File: src/rtl/ram_arb_pkg.sv
// Shared types and constants for the two-requester Simple_Ram arbiter.
package ram_arb_pkg;
  localparam int NUM_REQ    = 2;
  localparam int RAM_ADDR_W = 6;
  localparam int RAM_DATA_W = 8;

  typedef enum logic [1:0] {
    ST_IDLE,
    ST_ACCESS,
    ST_RDWAIT
  } state_e;
endpackage

File: src/rtl/ram_arb_pick.sv
// Combinational two-way grant select; RAM_ARB_RR_EN selects round-robin on ties,
// otherwise req0 has fixed priority and the last-grant input is ignored.
module ram_arb_pick import ram_arb_pkg::*; (
  input  logic [NUM_REQ-1:0] valid_i,
  input  logic               last_i,
  output logic               gnt_o,
  output logic               any_o
);
  assign any_o = |valid_i;

`ifdef RAM_ARB_RR_EN
  always_comb begin
    gnt_o = valid_i[1];
    // On a tie, favour whoever was not granted last time.
    if (valid_i[0] && valid_i[1]) gnt_o = ~last_i;
  end
`else
  logic unused_last;
  assign unused_last = last_i;
  assign gnt_o       = ~valid_i[0] & valid_i[1];
`endif
endmodule

File: src/rtl/ram_arbiter.sv
// Serialises two clients' read/write commands onto a single-port RAM; reads respond 3 cycles
// after accept, writes take 2. Clients wait with ready=0 while busy. RAM_ARB_RR_EN enables round-robin.
module ram_arbiter import ram_arb_pkg::*; #(
  parameter int ADDR_W = RAM_ADDR_W,
  parameter int DATA_W = RAM_DATA_W
) (
  input  logic              clk,
  input  logic              rst,
  input  logic              req0_valid,
  output logic              req0_ready,
  input  logic              req0_wnr,
  input  logic [ADDR_W-1:0] req0_addr,
  input  logic [DATA_W-1:0] req0_wdata,
  input  logic              req1_valid,
  output logic              req1_ready,
  input  logic              req1_wnr,
  input  logic [ADDR_W-1:0] req1_addr,
  input  logic [DATA_W-1:0] req1_wdata,
  output logic              rsp0_valid,
  output logic [DATA_W-1:0] rsp0_rdata,
  output logic              rsp1_valid,
  output logic [DATA_W-1:0] rsp1_rdata,
  output logic [ADDR_W-1:0] ram_addr,
  output logic [DATA_W-1:0] ram_data,
  output logic              ram_wnr,
  input  logic [DATA_W-1:0] ram_q,
  output logic              busy
);
  state_e              state_q;
  logic                id_q;
  logic                wnr_q;
  logic [ADDR_W-1:0]   addr_q;
  logic [DATA_W-1:0]   data_q;
  logic                rsp0_valid_q, rsp1_valid_q;
  logic [DATA_W-1:0]   rsp0_rdata_q, rsp1_rdata_q;
  logic                last_q;
  logic                gnt, any_req;
  logic                wnr_d;
  logic [ADDR_W-1:0]   addr_d;
  logic [DATA_W-1:0]   data_d;

  ram_arb_pick u_pick (
    .valid_i ({req1_valid, req0_valid}),
    .last_i  (last_q),
    .gnt_o   (gnt),
    .any_o   (any_req)
  );

`ifdef RAM_ARB_RR_EN
  always_ff @(posedge clk) begin
    if (rst) begin
      last_q <= 1'b1;
    end else if (state_q == ST_IDLE && any_req) begin
      last_q <= gnt;
    end
  end
`else
  assign last_q = 1'b1;
`endif

  always_comb begin
    wnr_d  = gnt ? req1_wnr   : req0_wnr;
    addr_d = gnt ? req1_addr  : req0_addr;
    data_d = gnt ? req1_wdata : req0_wdata;
  end

  always_ff @(posedge clk) begin
    if (rst) begin
      state_q      <= ST_IDLE;
      id_q         <= 1'b0;
      wnr_q        <= 1'b0;
      addr_q       <= '0;
      data_q       <= '0;
      rsp0_valid_q <= 1'b0;
      rsp1_valid_q <= 1'b0;
      rsp0_rdata_q <= '0;
      rsp1_rdata_q <= '0;
    end else begin
      rsp0_valid_q <= 1'b0;
      rsp1_valid_q <= 1'b0;
      case (state_q)
        ST_IDLE: begin
          if (any_req) begin
            id_q    <= gnt;
            wnr_q   <= wnr_d;
            addr_q  <= addr_d;
            data_q  <= data_d;
            state_q <= ST_ACCESS;
          end
        end
        ST_ACCESS: state_q <= wnr_q ? ST_IDLE : ST_RDWAIT;
        ST_RDWAIT: begin
          // ram_q now reflects the address presented during ACCESS.
          if (id_q) begin
            rsp1_rdata_q <= ram_q;
            rsp1_valid_q <= 1'b1;
          end else begin
            rsp0_rdata_q <= ram_q;
            rsp0_valid_q <= 1'b1;
          end
          state_q <= ST_IDLE;
        end
        default: state_q <= ST_IDLE;
      endcase
    end
  end

  assign req0_ready = (state_q == ST_IDLE) & any_req & ~gnt & ~rst;
  assign req1_ready = (state_q == ST_IDLE) & any_req &  gnt & ~rst;
  assign ram_addr   = addr_q;
  assign ram_data   = data_q;
  assign ram_wnr    = (state_q == ST_ACCESS) & wnr_q & ~rst;
  assign busy       = (state_q != ST_IDLE);
  assign rsp0_valid = rsp0_valid_q;
  assign rsp1_valid = rsp1_valid_q;
  assign rsp0_rdata = rsp0_rdata_q;
  assign rsp1_rdata = rsp1_rdata_q;
endmodule
File: config.mk
export PLATFORM = ihp-sg13g2
export DESIGN_NAME = ram_arbiter
export DESIGN_NICKNAME = d
export VERILOG_FILES = /design/src/rtl/ram_arb_pkg.sv /design/src/rtl/ram_arb_pick.sv /design/src/rtl/ram_arbiter.sv
export SDC_FILE = /design/constraint.sdc
export NUM_CORES = 1
export LEC_CHECK = 0
export ABC_CLOCK_PERIOD_IN_PS = 900
export BUFFER_PORTS_ARGS = -buffer_cell sg13g2_buf_2
export CAP_MARGIN = 40
export CORE_UTILIZATION = 50
export CTS_CLUSTER_DIAMETER = 150
export DETAILED_ROUTE_END_ITERATION = 8
export HOLD_SLACK_MARGIN = 0.08
export PLACE_DENSITY = 0.81
export SYNTH_ARGS = -nofsm -noshare
export SYNTH_HDL_FRONTEND = slang
export SYNTH_HIERARCHICAL = 1
export SYNTH_SLANG_ARGS = --single-unit
File: constraint.sdc
create_clock -name clk -period 0.9 [get_ports clk]
set_input_delay 0.09 -clock clk [delete_from_list [all_inputs] [get_ports clk]]
set_output_delay 0.09 -clock clk [all_outputs]
set_load 0.05 [all_outputs]
==> impl_metrics.py, run 1 <==
metrics = {
    "cells_and_area": {
        "syn_to_final_growth_pct": 41.5,
        "finalNonFillerCells": 316,
        "drive_above_1_share_pct": 38.9,
        "fillers": 293,
        "fin_util_pct": 73.8,
        "fin_area_um2": 4780,
        "diodes": 0,
        "final_nets": 356,
    },
    "logic_synthesis": {
        "synth_area_um2": 3380,
        "synth-seq-area-share_pct": 52.2,
        "ys_ff_latch": 36,
        "synth_cells": 171,
        "synth_top_area_share_pct": 52.2,
        "synthTopCellsByArea": "dfrbpq_1, mux2_1, nor2b_1",
        "yosys_warnings": 4,
        "synth_cell_type_count": 21,
        "synth.avg_cell_area_um2": 19.8,
        "yosys.area.top_type": "dfrbpq_1",
    },
    "detailed_routing": {
        "viasPerCell": 4.93,
        "ant_nets": 0,
        "vias": 1557,
        "drcViolationCount": 0,
        "first_iter_violations": 58,
        "avgRoutedWirePerCell_um": 22.6,
        "routed_wl_mm": 7.14,
        "drtPass1Iterations": 4,
    },
    "global_route": {
        "grt_pass1_vias": 1708,
        "grt_pass1_wl_mm": 10.9,
        "antenna_found_initial": 0,
        "track_usage_pct": 7.29,
        "grt_max_degree": 9,
        "grt_overflow_total": 0,
    },
    "sta": {
        "finalMaxSlewViolations": 0,
        "post-route-period-util_pct": 107,
        "setup_viol": 3,
        "drv_fanout": 0,
        "max_freq_ghz": 1.04,
        "worstMarginPinSlew_ns": 0.193,
        "fin_crit_ns": 0.960,
        "grt_setup_unrepaired": "yes",
        "layout_setup_ws_ns": -0.0601,
        "fin_skew_ns": 0.00389,
        "hold_viol_final": 0,
        "slew_headroom_pct": 92.3,
    },
    "place": {
        "hpwlAfterDp_mm": 5.65,
        "dpl_cell_area_um2": 4430,
        "place.gp.congestion": 0.543,
        "io_buffers": 77,
        "dp_cells": 297,
    },
    "power": {
        "p_per_area_nw_per_um2": 787,
        "switching_share_pct": 21.1,
        "ir_drop_mv": 12.6,
        "switchingPower_mw": 0.793,
        "clkPwrFrac_pct": 20.0,
        "total_power_mw": 3.76,
        "leakage_nw": 141,
        "p_int_mw": 2.97,
        "comb_power_share_pct": 18.4,
        "pwr-share-seq_pct": 61.6,
    },
    "die": {
        "start_util_pct": 52.2,
        "ios": 78,
        "die_area_um2": 13700,
        "tap_cells": 0,
        "die_width_um": 117,
        "die_h_um": 117,
        "placementRows": 21,
        "core_um2": 6480,
    },
    "critical_path": {
        "end_kind": "primary output",
        "crit_type": "reg -> out",
        "cp_data_required_time_ns": 0.81,
        "arrival_ns": 0.87,
        "startpoint_type": "flip-flop",
        "crit_fanout": 4,
        "rrSetupSlack_ns": 0.04,
    },
    "clock_network": {
        "cts_tree": "built",
        "hold_buffers": 0,
        "root_buffer": "buf_4",
        "clk_pin_slew_worst_paths_ns": 0.04,
        "cts_buffer_depth": 2,
        "clk_latency_ns": 0.22,
        "cts_buffers": 9,
        "ctsHtreeMaxLevel": 3,
        "cts_sinks": 36,
    },
    "run": {
        "cap_viol_max_count": 0,
    },
    "worst_hold_path": {
        "hold_class": "in -> reg",
    },
    "run_status": {
        "outcome": "complete, but fails checks",
        "violations": "negative setup slack",
    },
}
## layer usage
layer	track usage, %	wire length [µm]
Metal2	18.8	3990
Metal5	0	0
Metal4	0.174	202
Metal3	11.2	2950
## final cells by class
| class | instances | area, µm² | share of cell area [%] |
|---|---|---|---|
| inverter | 4 | 34.5 | 0.721 |
| sequential | 36 | 1770 | 37.0 |
| tie | 36 | 261 | 5.47 |
| clock inverter | 4 | 21.8 | 0.456 |
| multi-input combinational | 117 | 1430 | 30.0 |
| clock buffer | 9 | 131 | 2.73 |
| timing repair buffer | 110 | 1130 | 23.7 |
## final timing paths
path                    from           to  cells after the start
hold / removal           rst   state_q[1]                      3
setup / recovery  state_q[0]         busy                      6
hold reg to reg        wnr_q   state_q[1]                      1
setup reg to reg  state_q[0]  ram_data[1]                      5
## state kept, by name, indices dropped and copies added (netlist names)
| name | cells |
|---|---|
| id_q | 1 |
| ram_addr | 6 |
| ram_data | 8 |
| rsp0_rdata | 8 |
| rsp0_valid | 1 |
| rsp1_rdata | 8 |
| rsp1_valid | 1 |
| state_q | 2 |
| wnr_q | 1 |
## timing repair
action	in CTS	in global routing
endpoints found under the setup margin	4	20
cloned	0	0
setup buffers	7	1
gates resized for setup	11	14
pin swaps	3	4
## kinds of logic (layout without fill, tap and decap cells)
| group | count (synthesis) | in the layout | synth area share (%) |
|---|---|---|---|
| AO/OA/AOI/OAI | 17 | 17 | 4.56 |
| AND/OR/NAND/NOR | 69 | 69 | 20.4 |
| flip-flops | 36 | 36 | 52.2 |
| buffers and inverters | 17 | 127 | 5.96 |
| multiplexers | 31 | 31 | 16.6 |
| other | 1 | 36 | 0.215 |
## power groups by stage
stage	Sequential, mW	Combinational (mW)	Clock, mW
6_report	2.32	0.691	0.751
2_1_floorplan	2.47	0.304	0
3_3_place_gp	2.34	0.603	0
3_5_place_dp	2.34	0.614	0
5_1_grt	2.32	0.740	0.839
4_1_cts	2.32	0.653	0.770
## cell usage in the layout, fill, tap and decap left out, drive strengths merged
| master | n |
|---|---|
| nor2b | 27 |
| nor3 | 33 |
| nand2b | 1 |
| dfrbpq | 36 |
| mux2 | 31 |
| nand3 | 2 |
| and2 | 2 |
| nor2 | 3 |
| inv | 8 |
| tiehi | 36 |
| o21ai | 1 |
| a21oi | 16 |
| or2 | 1 |
| buf | 119 |
## Yosys cell counts
library cell and n:
dfrbpq_1 36, mux2_1 31, nor2b_1 27, nor3_1 24, a21oi_1 16, nor3_2 9
buf_2 5, buf_1 3, buf_8 3, and2_1 2, buf_4 2, inv_4 2
nand3_1 2, nor2_1 2, inv_1 1, inv_2 1, nand2b_1 1, nor2_2 1
o21ai_1 1, or2_1 1, tiehi 1
## stage by stage
stage | TNS (ns) | setup WS [ns] | hold slack [ns]
final | -0.147 | -0.0601 | 0.0897
after global routing | -0.457 | -0.122 | 0.0783
after CTS | -0.235 | -0.0769 | 0.0909
after detailed placement | 0 | 0.00893 | 0.250
after global placement | 0 | 0.0187 | 0.247
after floorplan | -0.00491 | -0.00491 | 0.237
## critical path, cell delays in order (launching register included)
cell and delay, ns:
dfrbpq_2 0.20, nor2_2 0.10, inv_4 0.05, buf_8 0.07, buf_1 0.08, buf_8 0.08, buf_16 0.07
Note: power is estimated with default switching activity, not from simulation.
==> run 2: changes to the inputs <==
ABC_AREA = 1   (was unset)
CORE_UTILIZATION = 51   (was 50)
PLACE_DENSITY = 0.82   (was 0.81)
==> run 2 against run 1 <==
The run still ends with negative setup slack unresolved. Register-to-register slack got worse by 0.07 ns. Largest cell class unchanged. Fmax down 8.7%. Flip-flop and latch count stayed put. Clock skew grew 0.0032 ns.
==> impl_metrics.py, run 2 <==
metrics = {
    "run_status": {
        "outcome": "complete, but fails checks",
        "violations": "negative setup slack",
    },
    "sta": {
        "slew_headroom_pct": 92.9,
        "setup_tns_ns": -0.560,
        "worstMarginPinSlew_ns": 0.177,
        "layout_setup_ws_ns": -0.151,
        "fin_skew_ns": 0.00705,
        "hold_viol_final": 0,
        "max_freq_ghz": 0.951,
        "fin_crit_ns": 1.05,
        "finalMaxSlewViolations": 0,
        "grt_setup_unrepaired": "yes",
        "post-route-period-util_pct": 117,
        "drv_fanout": 0,
        "setup_viol": 15,
    },
    "logic_synthesis": {
        "yosys_warnings": 4,
        "synth.avg_cell_area_um2": 12.9,
        "synth_area_um2": 3530,
        "ys_top_cells_by_count": "nand2_1, inv_1, nor2_1",
        "yosys.area.top_type": "dfrbpq_1",
        "synthTopCellsByArea": "dfrbpq_1, nand2_1, nor2_1",
        "synthMostInstantiatedCell": "nand2_1",
        "ys_ff_latch": 36,
        "synth_cells": 274,
        "synth_ff_type": "dfrbpq_1",
        "synth_top_area_share_pct": 50.0,
        "synth-seq-area-share_pct": 50.0,
        "synth_cell_type_count": 18,
    },
    "detailed_routing": {
        "drcViolationCount": 0,
        "avgRoutedWirePerCell_um": 20.4,
        "drtPass1Iterations": 4,
        "wl_metal3_mm": 3.07,
        "routed_wl_mm": 8.77,
        "viasPerCell": 4.69,
        "first_iter_violations": 111,
        "ant_nets": 0,
        "vias": 2010,
        "drt-metal2-wl_mm": 4.98,
        "wl_metal4_um": 719,
    },
    "critical_path": {
        "crit_start": "state_q[1]",
        "crit_path_end": "req1_ready",
        "reg2reg_from": "state_q[1]",
        "reg2reg_to": "wnr_q",
        "arrival_ns": 0.96,
        "crit_fanout": 3,
        "startpoint_type": "flip-flop",
        "ff2ff_path_depth": 7,
        "end_kind": "primary output",
        "crit_type": "reg -> out",
        "cp_data_required_time_ns": 0.81,
        "rrSetupSlack_ns": -0.03,
    },
    "power": {
        "p_int_mw": 3.09,
        "leakage_nw": 122,
        "pwr-share-seq_pct": 57.9,
        "switchingPower_mw": 0.942,
        "switching_share_pct": 23.4,
        "clkPwrFrac_pct": 19.4,
        "p_per_area_nw_per_um2": 744,
        "comb_power_share_pct": 22.7,
        "ir_drop_mv": 9.65,
        "total_power_mw": 4.03,
    },
    "place": {
        "place.gp.congestion": 0.519,
        "hpwlAfterDp_mm": 5.69,
        "place_ws_ns": 0.0427,
        "dpl_cell_area_um2": 4580,
        "io_buffers": 77,
    },
    "cells_and_area": {
        "syn_to_final_growth_pct": 53.4,
        "drive_above_1_share_pct": 37.5,
        "layout_commonest_cell": "buf_2",
        "final_nets": 469,
        "fin_area_um2": 5410,
        "final_cell_mix": "buf_2, inv_1, nand2_1, tiehi, nor2_1",
        "diodes": 0,
    },
    "worst_hold_path": {
        "hold_class": "in -> reg",
    },
    "die": {
        "die_width_um": 118,
        "ios": 78,
        "tap_cells": 0,
        "start_util_pct": 53.8,
        "placementRows": 21,
        "die_h_um": 118,
        "die_area_um2": 14000,
        "core_um2": 6550,
    },
    "clock_network": {
        "clk_latency_ns": 0.23,
        "cts_buffers": 9,
        "cts_tree": "built",
        "root_buffer": "buf_4",
        "ctsHtreeMaxLevel": 3,
        "clk_pin_slew_worst_paths_ns": 0.05,
        "cts_sinks": 36,
        "cts_buffer_depth": 2,
    },
    "global_route": {
        "grt_overflow_total": 0,
        "grt_pass1_vias": 1949,
        "antenna_found_initial": 0,
        "grt_max_degree": 9,
        "track_usage_pct": 7.80,
        "grt_pass1_wl_mm": 11.9,
    },
    "run": {
        "cap_viol_max_count": 0,
    },
}
## run 2: changes by cell type in the layout (fill, tap and decap cells not counted), sizes merged, moves of 9 or more
| cell | delta |
|---|---|
| inv | +50 |
| mux2 | -31 |
| dlygate4sd3 | +9 |
| nor3 | -30 |
| nor2 | +48 |
| nor2b | -19 |
| a21oi | -16 |
| nand2 | +75 |
| o21ai | +14 |
## run 2: what timing repair did
| item | 4_1_cts | 5_1_grt |
|---|---|---|
| hold buffers | 9 | 0 |
| pin swaps | 4 | 5 |
| gates resized for setup | 10 | 66 |
| endpoints found under the setup margin | 3 | 36 |
| setup buffers | 10 | 6 |
| endpoints found under the hold margin | 12 | 0 |
## run 2: per-stage QoR
| step | hold WS, ns | cells | utilization (%) |
|---|---|---|---|
| 6_report | 0.127 | 429 | 82.6 |
| 5_1_grt | 0.121 | 429 | 82.6 |
| 4_1_cts | 0.116 | 427 | 76.3 |
| 3_5_place_dp | 0.249 | 395 | 69.9 |
| 3_3_place_gp | 0.241 | 395 | 69.9 |
| 2_1_floorplan | 0.146 | 309 | - |
## run 2: worst max-delay path: stages, from the launching register on
cell and delay (ns):
dfrbpq_2 0.20, nor2_2 0.09, nand2_2 0.09, buf_1 0.09
nor2_2 0.06, nand2_2 0.06, inv_2 0.04, buf_8 0.08
## run 2: routing by layer
layer	part of all wire, %	global-route usage [%]
Metal2	57	21.7
Metal5	0	0
Metal3	35	10.6
Metal4	8.2	0.340
## run 2: cells by family after synthesis
kind of cell    after synthesis  share of synthesized area, %
simple gates                156                          34.3
buf+inv                      66                          11.7
flops                        36                          50.0
other cells                   1                         0.206
compound gates               15                          3.86
## run 2: worst min-delay path by stage
| stage | start | end | slack (ns) | cells after the start |
|---|---|---|---|---|
| 6_report | req0_wdata[6] | ram_data[6] | 0.13 | 5 |
| 5_1_grt | req0_wdata[4] | ram_data[4] | 0.12 | 5 |
| 4_1_cts | req1_addr[2] | ram_addr[2] | 0.12 | 5 |
| 3_5_place_dp | wnr_q | state_q[1] | 0.25 | 1 |
| 3_3_place_gp | wnr_q | state_q[1] | 0.24 | 1 |
| 2_1_floorplan | rst | rsp0_valid | 0.15 | 1 |
## run 2: layout make-up
cell class                 instances  area (µm²)
sequential                        36        1770
timing repair buffer             119        1420
clock buffer                       9         131
clock inverter                     4        21.8
inverter                          54         308
tie                               36         261
multi-input combinational        171        1500
fill                             242        1140
## run 2: power by group through the flow
stage | combinational (mW) | sequential (mW) | clock, mW
after floorplan | 0.265 | 2.50 | 0
after global placement | 0.635 | 2.35 | 0
after detailed placement | 0.648 | 2.35 | 0
after CTS | 0.709 | 2.33 | 0.786
after global routing | 0.981 | 2.34 | 0.863
final | 0.915 | 2.33 | 0.782
==> run 3: changes to the inputs <==
ABC_CLOCK_PERIOD_IN_PS = 1100   (was 900)
RECOVER_POWER = 100   (was unset)
clock period = 1.1 ns   (was 0.9 ns; I/O delays follow)
==> run 3 against run 2 <==
The run now ends clean. Largest power group unchanged. Critical endpoint is now req0_ready. Sequential power decreased by 18%. Largest cell class unchanged. Non-clock buffer count decreased by 16. First-iteration DRC count decreased by 40%. Combinational power decreased by 41%.
==> impl_metrics.py, run 3 (synthesized netlist as in run 2, its figures left out) <==
metrics = {
    "run_status": {
        "outcome": "completed",
    },
    "global_route": {
        "antenna_found_initial": 0,
        "grt_pass1_wl_mm": 11.2,
        "grt_max_degree": 9,
        "grt_pass1_vias": 1832,
        "track_usage_pct": 7.23,
        "grt_overflow_total": 0,
    },
    "clock_network": {
        "cts_buffers": 9,
        "ctsHtreeMaxLevel": 3,
        "cts_tree": "built",
        "clk_pin_slew_worst_paths_ns": 0.04,
        "clk_latency_ns": 0.22,
        "root_buffer": "buf_4",
        "cts_buffer_depth": 2,
        "cts_sinks": 36,
    },
    "cells_and_area": {
        "fin_util_pct": 73.5,
        "diodes": 0,
        "syn_to_final_growth_pct": 36.5,
        "final_cell_mix": "buf_2, nand2_1, inv_1, nor2_1, tiehi",
        "final_nets": 453,
        "drive_above_1_share_pct": 24.9,
        "fillers": 317,
        "layout_commonest_cell": "buf_2",
    },
    "power": {
        "ir_drop_mv": 6.91,
        "pwr-share-seq_pct": 62.5,
        "comb_power_share_pct": 17.6,
        "leakage_nw": 137,
        "clkPwrFrac_pct": 19.9,
        "p_per_area_nw_per_um2": 634,
        "switching_share_pct": 21.8,
        "p_int_mw": 2.39,
        "switchingPower_mw": 0.667,
    },
    "run": {
        "cap_viol_max_count": 0,
    },
    "critical_path": {
        "cp_data_required_time_ns": 0.99,
        "arrival_ns": 0.92,
        "reg2reg_to": "ram_data[5]",
        "cp_slowest_cell": "dfrbpq_2",
        "crit_type": "reg -> out",
        "startpoint_type": "flip-flop",
        "end_kind": "primary output",
        "crit_fanout": 8,
        "slowest_delay_ns": 0.21,
        "reg2reg_from": "state_q[0]",
        "path_cells": "nor2_2 > nand2_2 > buf_4 > nor3_2 > buf_8",
        "rrSetupSlack_ns": 0.18,
        "ff2ff_path_depth": 7,
    },
    "sta": {
        "fin_crit_ns": 1.03,
        "slew_headroom_pct": 93.3,
        "worstMarginPinSlew_ns": 0.167,
        "hold_viol_final": 0,
        "fin_skew_ns": 0.00419,
        "drv_fanout": 0,
        "hold_slack_ns": 0.0958,
        "finalMaxSlewViolations": 0,
        "setup_viol": 0,
        "post-route-period-util_pct": 93.7,
        "max_freq_ghz": 0.970,
    },
    "die": {
        "placementRows": 21,
        "ios": 78,
        "start_util_pct": 53.8,
        "die_h_um": 118,
        "tap_cells": 0,
        "die_width_um": 118,
        "die_area_um2": 14000,
        "core_um2": 6550,
    },
    "worst_hold_path": {
        "hold_end": "rsp1_rdata[7]",
        "whs_path_depth": 3,
        "hold_class": "in -> reg",
        "hold_start": "ram_q[7]",
    },
    "detailed_routing": {
        "first_iter_violations": 67,
        "ant_nets": 0,
        "routed_wl_mm": 7.23,
        "avgRoutedWirePerCell_um": 17.5,
        "drtPass1Iterations": 4,
        "viasPerCell": 4.45,
        "vias": 1839,
        "drcViolationCount": 0,
    },
    "place": {
        "io_buffers": 77,
        "place.gp.congestion": 0.518,
        "hpwlAfterDp_mm": 5.91,
    },
}
## run 3: cell types whose count changed in the layout (fill, tap and decap cells not counted), moves of 4 or more
| cell | previous run | this run |
|---|---|---|
| nor2_1 | 35 | 47 |
| nor2b_2 | 6 | 0 |
| dlygate4sd3_1 | 9 | 3 |
| nand2_1 | 52 | 72 |
| nor2_2 | 16 | 4 |
| buf_16 | 4 | 0 |
| buf_1 | 11 | 20 |
| buf_2 | 82 | 76 |
| nand2_2 | 23 | 3 |
| nor2b_1 | 2 | 8 |
| buf_8 | 9 | 3 |
## run 3: worst max path at each step
stage,slack (ns),start,end,depth (start not counted)
after global placement,0.23,state_q[1],ram_addr[0],7
after floorplan,0.19,state_q[1],req0_ready,4
after global routing,-0.02,state_q[0],req0_ready,5
final,0.07,state_q[0],req0_ready,5
after CTS,0.005,state_q[0],req1_ready,6
after detailed placement,0.15,state_q[1],ram_data[5],7
## run 3: timing repair
item,CTS,global route
hold buffers,1,2
hold endpoints to repair,3,2
gates resized for setup,2,7
endpoints found under the setup margin,2,2
setup buffers,0,3
pin swaps,0,2
## run 3: layout make-up
cell class	instances	area, µm²	share of cell area (%)
flip-flops and latches	36	1770	36.7
multi-input cells	171	1360	28.2
repair buffers	103	969	20.1
inverters	54	308	6.41
tie cells	36	261	5.43
clock buffers	9	131	2.71
clock inverters	4	21.8	0.452
## run 3: stage by stage
| stage | cells | setup slack (ns) | power (mW) | TNS [ns] | area [µm²] |
|---|---|---|---|---|---|
| 3_5_place_dp | 394 | 0.151 | 2.44 | 0 | 4550 |
| 2_1_floorplan | 309 | 0.194 | 2.27 | 0 | 3790 |
| 4_1_cts | 408 | 0.00536 | 3.05 | 0 | 4720 |
| 6_report | 413 | 0.0691 | 3.05 | 0 | 4820 |
| 5_1_grt | 413 | -0.0225 | 3.18 | -0.0225 | 4820 |
| 3_3_place_gp | 394 | 0.227 | 2.43 | 0 | 4550 |
## run 3: per-layer routing
metal | wire length (µm) | track usage [%] | vias up
Metal1 | - | - | 1065
Metal2 | 4320 | 20.2 | 740
Metal3 | 2750 | 10.0 | 34
Metal4 | 163 | 0 | 0
Metal5 | 0 | 0 | -
## run 3: critical path, delay by kind of cell (launching register included)
family,cells,cell delay (ns)
buffers and inverters,2,0.23
and+or+nand+nor,3,0.28
DFF,1,0.21
## run 3: power groups by stage
| stage | combinational, mW | sequential (mW) | clock, mW |
|---|---|---|---|
| after floorplan | 0.217 | 2.05 | 0 |
| after global placement | 0.505 | 1.92 | 0 |
| after detailed placement | 0.515 | 1.93 | 0 |
| after CTS | 0.519 | 1.91 | 0.625 |
| after global routing | 0.591 | 1.91 | 0.681 |
| final | 0.537 | 1.91 | 0.608 |
